**src/rtl/ascon_round_engine_pkg.sv**
```systemverilog
// ascon_pkg: shared types and constants for the Ascon-p round engine.
//   ascon_state_t  : 320-bit state, word [0] = x0 ... word [4] = x4
//   rnd_t          : round index 0..12 into the round-constant table
//   rnd_cnt_t      : 4-bit round count
//   engine_state_e : engine FSM states
//   ASCON_RC_LUT   : round constants, padded with zeros past index 11 so that
//                    bypassed round slots can index it safely.
package ascon_pkg;

   localparam int ASCON_MAX_ROUNDS = 12;

   typedef logic [3:0]        rnd_t;
   typedef logic [3:0]        rnd_cnt_t;
   typedef logic [0:4][63:0]  ascon_state_t;

   typedef enum logic [1:0] {
      ST_IDLE,
      ST_RUN,
      ST_DONE
   } engine_state_e;

   localparam logic [0:15][7:0] ASCON_RC_LUT = {
      8'hf0, 8'he1, 8'hd2, 8'hc3, 8'hb4, 8'ha5, 8'h96, 8'h87,
      8'h78, 8'h69, 8'h5a, 8'h4b, 8'h00, 8'h00, 8'h00, 8'h00
   };

endpackage

```
**src/rtl/ascon_round_engine_if.sv**
```systemverilog
// Request/result handshake bundle for ascon_round_engine.
//   in_valid_i / in_ready_o : request handshake (rounds_i, state_i)
//   out_valid_o / out_ready_i : result handshake (state_o)
// slave modport is the engine side, master modport the mode-controller side.
interface ascon_round_engine_if;
   import ascon_pkg::*;

   logic         in_valid_i;
   logic         in_ready_o;
   rnd_cnt_t     rounds_i;
   ascon_state_t state_i;
   logic         out_valid_o;
   logic         out_ready_i;
   ascon_state_t state_o;

   modport slave (
      input  in_valid_i, rounds_i, state_i, out_ready_i,
      output in_ready_o, out_valid_o, state_o
   );

   modport master (
      output in_valid_i, rounds_i, state_i, out_ready_i,
      input  in_ready_o, out_valid_o, state_o
   );

endinterface

```
**src/rtl/ascon_round_engine_round.sv**
```systemverilog
// ascon_round: one combinational Ascon-p round.
//   rnd_i         : round index selecting the round constant
//   state_array_i : state before the round
//   state_array_o : state after constant addition, S-box and linear layers
module ascon_round
   import ascon_pkg::*;
(
   input  rnd_t         rnd_i,
   input  ascon_state_t state_array_i,
   output ascon_state_t state_array_o
);

   function automatic ascon_state_t constant_addition_layer(input ascon_state_t s, input rnd_t r);
      ascon_state_t t;
      t          = s;
      t[2][7:0]  = s[2][7:0] ^ ASCON_RC_LUT[r];
      return t;
   endfunction

   // Bitsliced form of the 5-bit S-box, applied to all 64 columns at once.
   function automatic ascon_state_t substitution_layer(input ascon_state_t s);
      logic [63:0] x0, x1, x2, x3, x4;
      logic [63:0] t0, t1, t2, t3, t4;
      ascon_state_t r;
      x0 = s[0] ^ s[4];
      x4 = s[4] ^ s[3];
      x2 = s[2] ^ s[1];
      x1 = s[1];
      x3 = s[3];
      t0 = ~x0 & x1;
      t1 = ~x1 & x2;
      t2 = ~x2 & x3;
      t3 = ~x3 & x4;
      t4 = ~x4 & x0;
      x0 = x0 ^ t1;
      x1 = x1 ^ t2;
      x2 = x2 ^ t3;
      x3 = x3 ^ t4;
      x4 = x4 ^ t0;
      x1 = x1 ^ x0;
      x0 = x0 ^ x4;
      x3 = x3 ^ x2;
      x2 = ~x2;
      r  = {x0, x1, x2, x3, x4};
      return r;
   endfunction

   function automatic ascon_state_t linear_layer(input ascon_state_t s);
      ascon_state_t r;
      r[0] = s[0] ^ {s[0][18:0], s[0][63:19]} ^ {s[0][27:0], s[0][63:28]};
      r[1] = s[1] ^ {s[1][60:0], s[1][63:61]} ^ {s[1][38:0], s[1][63:39]};
      r[2] = s[2] ^ {s[2][0],    s[2][63:1]}  ^ {s[2][5:0],  s[2][63:6]};
      r[3] = s[3] ^ {s[3][9:0],  s[3][63:10]} ^ {s[3][16:0], s[3][63:17]};
      r[4] = s[4] ^ {s[4][6:0],  s[4][63:7]}  ^ {s[4][40:0], s[4][63:41]};
      return r;
   endfunction

   assign state_array_o = linear_layer(substitution_layer(constant_addition_layer(state_array_i, rnd_i)));

endmodule

```
**src/rtl/ascon_round_engine.sv**
```systemverilog
// ascon_round_engine: iterative Ascon-p[n] permutation, UNROLL rounds per clock.
//   clk_i, rst_i : clock, synchronous active-high reset
//   abort_i      : cancels a running/finished operation (only when
//                  ASCON_ENGINE_ABORT_EN is defined)
//   bus          : slave side of ascon_round_engine_if (request + result)
// Parameter UNROLL: rounds per clock, 1..4.
// Optional feature macro: ASCON_ENGINE_ABORT_EN.
module ascon_round_engine
   import ascon_pkg::*;
#(
   parameter int UNROLL = 1
)(
   input  logic clk_i,
   input  logic rst_i,
`ifdef ASCON_ENGINE_ABORT_EN
   input  logic abort_i,
`endif
   ascon_round_engine_if.slave bus
);

   engine_state_e state_q, state_d;
   ascon_state_t  st_q, st_d;
   rnd_t          idx_q, idx_d;
   rnd_cnt_t      rem_q, rem_d;

   rnd_cnt_t      n_req;
   rnd_cnt_t      step;
   ascon_state_t  chain_out;

   assign n_req = (bus.rounds_i > rnd_cnt_t'(ASCON_MAX_ROUNDS)) ? rnd_cnt_t'(ASCON_MAX_ROUNDS) : bus.rounds_i;
   assign step  = (rem_q > rnd_cnt_t'(UNROLL)) ? rnd_cnt_t'(UNROLL) : rem_q;

   // Round chain: slot j is bypassed when fewer than j+1 rounds remain, so a
   // final partial step applies exactly the outstanding rounds.
   for (genvar j = 0; j < UNROLL; j++) begin : g_round
      ascon_state_t stage_in, round_out, stage_out;
      rnd_t         rnd;
      if (j == 0) begin : g_first
         assign stage_in = st_q;
      end else begin : g_next
         assign stage_in = g_round[j-1].stage_out;
      end
      assign rnd = idx_q + rnd_t'(j);
      ascon_round u_round (
         .rnd_i         (rnd),
         .state_array_i (stage_in),
         .state_array_o (round_out)
      );
      assign stage_out = (rnd_cnt_t'(j) < rem_q) ? round_out : stage_in;
   end

   assign chain_out = g_round[UNROLL-1].stage_out;

   always_ff @(posedge clk_i) begin
      if (rst_i) begin
         state_q <= ST_IDLE;
         st_q    <= '0;
         idx_q   <= '0;
         rem_q   <= '0;
      end else begin
         state_q <= state_d;
         st_q    <= st_d;
         idx_q   <= idx_d;
         rem_q   <= rem_d;
      end
   end

   always_comb begin
      state_d = state_q;
      st_d    = st_q;
      idx_d   = idx_q;
      rem_d   = rem_q;
      case (state_q)
         ST_IDLE: begin
            if (bus.in_valid_i) begin
               st_d    = bus.state_i;
               idx_d   = rnd_t'(ASCON_MAX_ROUNDS) - n_req;
               rem_d   = n_req;
               state_d = (n_req != '0) ? ST_RUN : ST_DONE;
            end
         end
         ST_RUN: begin
            st_d  = chain_out;
            idx_d = (idx_q + step > rnd_t'(ASCON_MAX_ROUNDS)) ? rnd_t'(ASCON_MAX_ROUNDS) : idx_q + step;
            rem_d = (rem_q > step) ? rem_q - step : '0;
            if (rem_q <= step) state_d = ST_DONE;
         end
         ST_DONE: begin
            if (bus.out_ready_i) state_d = ST_IDLE;
         end
         default: state_d = ST_IDLE;
      endcase
`ifdef ASCON_ENGINE_ABORT_EN
      // Abort leaves the partially permuted state in the register.
      if (abort_i && state_q != ST_IDLE) begin
         state_d = ST_IDLE;
         st_d    = st_q;
         idx_d   = idx_q;
         rem_d   = rem_q;
      end
`endif
   end

   assign bus.in_ready_o  = (state_q == ST_IDLE);
   assign bus.out_valid_o = (state_q == ST_DONE);
   assign bus.state_o     = st_q;

endmodule

```
**src/flat_wrapper.sv**
```systemverilog
// flat-port wrapper written by rule: the top's interface ports become plain ports
module ascon_round_engine_flat import ascon_pkg::*;
#(
   parameter int UNROLL = 1
)
  (clk_i, rst_i, bus_in_valid_i, bus_rounds_i, bus_state_i, bus_out_ready_i, bus_in_ready_o, bus_out_valid_o, bus_state_o);
  ascon_round_engine_if bus_i ();
  input  logic clk_i;
  input  logic rst_i;
  input wire logic [$bits(bus_i.in_valid_i)-1:0] bus_in_valid_i;
  input wire logic [$bits(bus_i.rounds_i)-1:0] bus_rounds_i;
  input wire logic [$bits(bus_i.state_i)-1:0] bus_state_i;
  input wire logic [$bits(bus_i.out_ready_i)-1:0] bus_out_ready_i;
  output wire logic [$bits(bus_i.in_ready_o)-1:0] bus_in_ready_o;
  output wire logic [$bits(bus_i.out_valid_o)-1:0] bus_out_valid_o;
  output wire logic [$bits(bus_i.state_o)-1:0] bus_state_o;
  assign bus_i.in_valid_i = bus_in_valid_i;
  assign bus_i.rounds_i = bus_rounds_i;
  assign bus_i.state_i = bus_state_i;
  assign bus_i.out_ready_i = bus_out_ready_i;
  assign bus_in_ready_o = bus_i.in_ready_o;
  assign bus_out_valid_o = bus_i.out_valid_o;
  assign bus_state_o = bus_i.state_o;
  ascon_round_engine #(.UNROLL(UNROLL)) u_core (.clk_i(clk_i), .rst_i(rst_i), .bus(bus_i));
endmodule
```
**config.mk**
```make
export PLATFORM = ihp-sg13g2
export DESIGN_NAME = ascon_round_engine_flat
export DESIGN_NICKNAME = d
export VERILOG_FILES = /design/src/rtl/ascon_round_engine_pkg.sv /design/src/rtl/ascon_round_engine_if.sv /design/src/rtl/ascon_round_engine_round.sv /design/src/rtl/ascon_round_engine.sv /design/src/flat_wrapper.sv
export SDC_FILE = /design/constraint.sdc
export NUM_CORES = 2
export LEC_CHECK = 0
export ABC_AREA = 1
export ABC_CLOCK_PERIOD_IN_PS = 1900
export BUFFER_PORTS_ARGS = -buffer_cell sg13g2_buf_4
export CELL_PAD_IN_SITES_DETAIL_PLACEMENT = 1
export CELL_PAD_IN_SITES_GLOBAL_PLACEMENT = 2
export CORE_MARGIN = 20
export CORE_UTILIZATION = 36
export DETAILED_ROUTE_END_ITERATION = 12
export PLACE_DENSITY_LB_ADDON = 0.1
export SLEW_MARGIN = 0
export SYNTH_ARGS = -nofsm -noshare
export SYNTH_HDL_FRONTEND = slang
export SYNTH_SLANG_ARGS = --single-unit
```
**constraint.sdc**
```tcl
create_clock -name clk_i -period 1.9 [get_ports clk_i]
set_input_delay 0.19 -clock clk_i [delete_from_list [all_inputs] [get_ports clk_i]]
set_output_delay 0.19 -clock clk_i [all_outputs]
set_load 0.1 [all_outputs]
```
==> impl_results.rst <==
.. list-table::
   :header-rows: 1

   * - Metric
     - Value
   * - Master of the slowest instance on the critical path
     - sg13g2_xor2_1
   * - Endpoint kind of the worst setup timing path
     - flop
   * - Maximum fanout encountered on the critical timing path
     - 5
   * - Worst-case hold slack
     - 0.08844 ns
   * - Most used cell, CP
     - sg13g2_xnor2_1
   * - IO buf count
     - 649
   * - FF+latch count, synth
     - 330
   * - Instance count along the most critical hold path
     - 3
   * - Antenna Diode Count
     - 0
   * - Syn Std Cell Area
     - 0.05609 mm^2
   * - Power density over the cells
     - 969.4 mW/mm^2
   * - Setup_tns
     - 0 ns
   * - Global Route Usage Sum
     - 15.78%
   * - Final setup violation count
     - 0
   * - Highest achievable clock rate
     - 0.5421 GHz
   * - Length of routed wiring on Metal2
     - 112.9 mm
   * - Wire length of the first global-routing pass
     - 314.9 mm
   * - Fraction of synthesized cell area taken by the top area cell type
     - 28.82%
   * - Chip Height
     - 434.7 um
   * - Final hold violations
     - 0
   * - Ys Warns
     - 1
   * - Top library cells by usage in the layout, fill and taps aside
     - sg13g2_xnor2_1, sg13g2_a21oi_1, sg13g2_buf_4
   * - Time the worst path needs with I/O delays and setup
     - 1.845 ns
   * - Cell area after placement
     - 0.06903 mm^2
   * - Worst-Margin Slew
     - 0.6620 ns
   * - P&R area growth vs syn
     - 28.42%
   * - Gate count of the mapped netlist
     - 4,253
   * - Worst R2R Start
     - u_core.bus.state_o[38]
   * - Max cap viols
     - 0
   * - Data required time of the critical path
     - 2.07 ns
   * - Setup slack, reg-to-reg
     - 0.06 ns
   * - Congestion Overflow GR
     - 0
   * - Remaining number of nets flagged by the antenna check after routing
     - 0
   * - Skew-Pair Late Insertion Delay
     - 0.30 ns
   * - Global-route Metal3 utilization
     - 26.43%
   * - Total number of vias
     - 32.00k
   * - Startpoint of the most critical setup path
     - u_core.bus.state_o[38]
   * - Reg2reg end
     - u_core.bus.state_o[294]
   * - Initial antenna violation count
     - 0
   * - Run status
     - completed
   * - Die Outline Area
     - 0.1890 mm^2
   * - Via count of the first global-routing pass
     - 32.99k
   * - Unrepaired setup endpoints after global routing
     - false
   * - Type of the worst setup path
     - reg -> reg
   * - Final design area excluding fillers
     - 0.07203 mm^2
   * - Post-layout worst setup margin
     - 0.05518 ns
   * - Metal2 usage
     - 36.26%
   * - Half-perimeter wire length after detailed placement
     - 209.4 mm
   * - Number of max-fanout violations in the final report
     - 0
   * - H-tree level count
     - 3
   * - Fin. max-slew vios
     - 0
   * - Routed wire length on Metal4
     - 12.39 mm
   * - Critical hold path startpoint
     - bus_in_valid_i
   * - Clock Root Buffer
     - sg13g2_buf_16
   * - Number of buffer and inverter stages on the critical path
     - 0
   * - Type of the tightest min-delay check
     - in -> reg
   * - Clock buffers created by TritonCTS
     - 51
   * - Drt wl/cell
     - 42.78 um
   * - Mean Syn Cell Area
     - 13.19 um^2
   * - Core Area
     - 0.1536 mm^2
   * - Metal3 routed WL
     - 109.5 mm
   * - Largest net degree at the start of global routing
     - 9
   * - DRC violation count after routing
     - 0
   * - Minimum setup slack after placement
     - -0.02634 ns
   * - Worst Hold Path EP
     - u_core.rem_q[3]
   * - Data arrival time of the worst path
     - 2.02 ns
   * - Violation count after the first detailed-routing iteration
     - 2,249
   * - Fraction of final layout cells sized beyond drive strength 1
     - 16.95%
   * - Distinct cells, synth
     - 27
   * - Cell depth of the worst flop-to-flop path
     - 8
   * - Proportion of synthesized chip area in sequential cells
     - 28.82%
   * - Die Wd
     - 434.7 um
   * - Leakage power of the design
     - 5050 nW
   * - Clk_skew
     - 0.008169 ns
   * - Family of cells with the greatest summed delay on the critical path
     - XOR/XNOR gates
   * - Total number of nets in the final design
     - 5,840
   * - Biggest area consumer among synthesized cells
     - sg13g2_dfrbpq_1
   * - Crit path cell chain
     - xnor2_1 -> nand2_1 -> xnor2_1 -> xor2_1 -> xnor2_1 -> xnor2_1 -> o21ai_1 -> a21oi_2
   * - IR Drop Worst-Case VDD
     - 0.03987 V
   * - Drt first pass iters
     - 5
   * - Final Routed Wirelength
     - 236.0 mm
   * - Crit start category
     - flop
   * - Most frequent standard cell in the layout excluding fill and tap cells
     - sg13g2_xnor2_1
   * - Grt Metal4 use
     - 1.203%
   * - Initial Utilization
     - 36.52%
   * - Worst rel slew slack
     - 73.60%
   * - Standard-cell rows
     - 103
   * - Final Wtd Congestion
     - 0.6069
   * - Slowest Stage Delay on Critical Path
     - 0.33 ns
   * - Tapcell count
     - 0
   * - Top_reg_cell synth
     - sg13g2_dfrbpq_1
   * - Top cells by area, synth
     - sg13g2_dfrbpq_1, sg13g2_xnor2_1, sg13g2_a21oi_1
   * - Most Crowded Layer GR
     - Metal2
   * - IO Count
     - 650
   * - Routed via count divided by cell count
     - 5.800
   * - Final Cycle Share
     - 97.10%
   * - Clock tree from TritonCTS
     - built
   * - Worst-path clk slew
     - 0.03 ns
   * - Maximum clock path buffer count
     - 3
   * - CTS sink count
     - 330
## tightest hold or removal path: stages
cell and delay (ns):
sg13g2_buf_4 0.06, sg13g2_nand3_1 0.04, sg13g2_a21oi_1 0.05
## worst max path at each step
stage,slack [ns],to,cells past startpoint
2_1_floorplan,0.10,u_core.bus.state_o[294],9
3_3_place_gp,-0.004,u_core.bus.state_o[303],9
3_5_place_dp,-0.03,u_core.bus.state_o[303],9
4_1_cts,0.005,u_core.bus.state_o[265],10
5_1_grt,0.002,u_core.bus.state_o[279],8
6_report,0.06,u_core.bus.state_o[294],8
## area by class of cell
type                    instances  area [um^2]
clock buffers                  58         2631
fillers                     11140        81580
inverters                     394         2148
multi-input cells            3060        33260
flip-flops and latches        330        16170
tie cells                     330         2395
repair buffers               1345        15430
## state kept, by name (all words and copies together) (netlist names)
name and flops:
u_core.bus.state_o 320, u_core.idx_q 4, u_core.rem_q 4, u_core.state_q 2
## Yosys cell counts, types with 8 or more instances
master           number
sg13g2_nand3_1       29
sg13g2_buf_2        139
sg13g2_nor2_1        48
sg13g2_dfrbpq_1     330
sg13g2_o21ai_1      406
sg13g2_xor2_1       157
sg13g2_xnor2_1      999
sg13g2_a21oi_1      674
sg13g2_buf_4         44
sg13g2_nand2b_1     112
sg13g2_nand2_2       32
sg13g2_inv_1        392
sg13g2_buf_1        254
sg13g2_nand2_1      504
sg13g2_nor2b_1       70
sg13g2_a21oi_2        8
sg13g2_buf_8         29
## per-layer routing
metal | part of all wire [%] | vias to the layer above
Metal2 | 48 | 15230
Metal5 | 0.52 | -
Metal1 | - | 15720
Metal3 | 46 | 970
Metal4 | 5.2 | 71
## metrics by stage
step	util, %	power (mW)	instances
finish	46.89	69.83	5517
detailed placement	44.94	61.30	5430
global placement	44.94	61.18	5430
floorplan	-	39.94	4582
CTS	46.70	68.60	5494
global route	46.89	72.60	5517
## cells by family (layout without fill, tap and decap cells)
group           Yosys count  after routing  share of synthesized area [%]
buf+inv                 862           1797                          11.88
mux                       6              6                         0.1941
simple gates            803            803                          11.32
other cells               1            330                        0.01294
xor+xnor               1156           1156                          29.91
compound gates         1095           1095                          17.85
flops                   330            330                          28.82
## where the power goes
| part | internal (mW) | total (mW) | switching (mW) |
|---|---|---|---|
| registers | 11.3 | 12.8 | 1.51 |
| logic | 17.5 | 50.0 | 32.6 |
| clock network | 4.44 | 6.98 | 2.54 |
| total | 33.2 | 69.8 | 36.6 |
## what timing repair did
item / in CTS / in global routing
pin swaps: 2 / 20
hold buffers: 1 / 0
resized for setup: 0 / 9
setup endpoints to repair: 3 / 35
cloned: 0 / 0
endpoints found under the hold margin: 1 / 0
setup buffers: 5 / 23
Power figures use the tool's default switching activity.
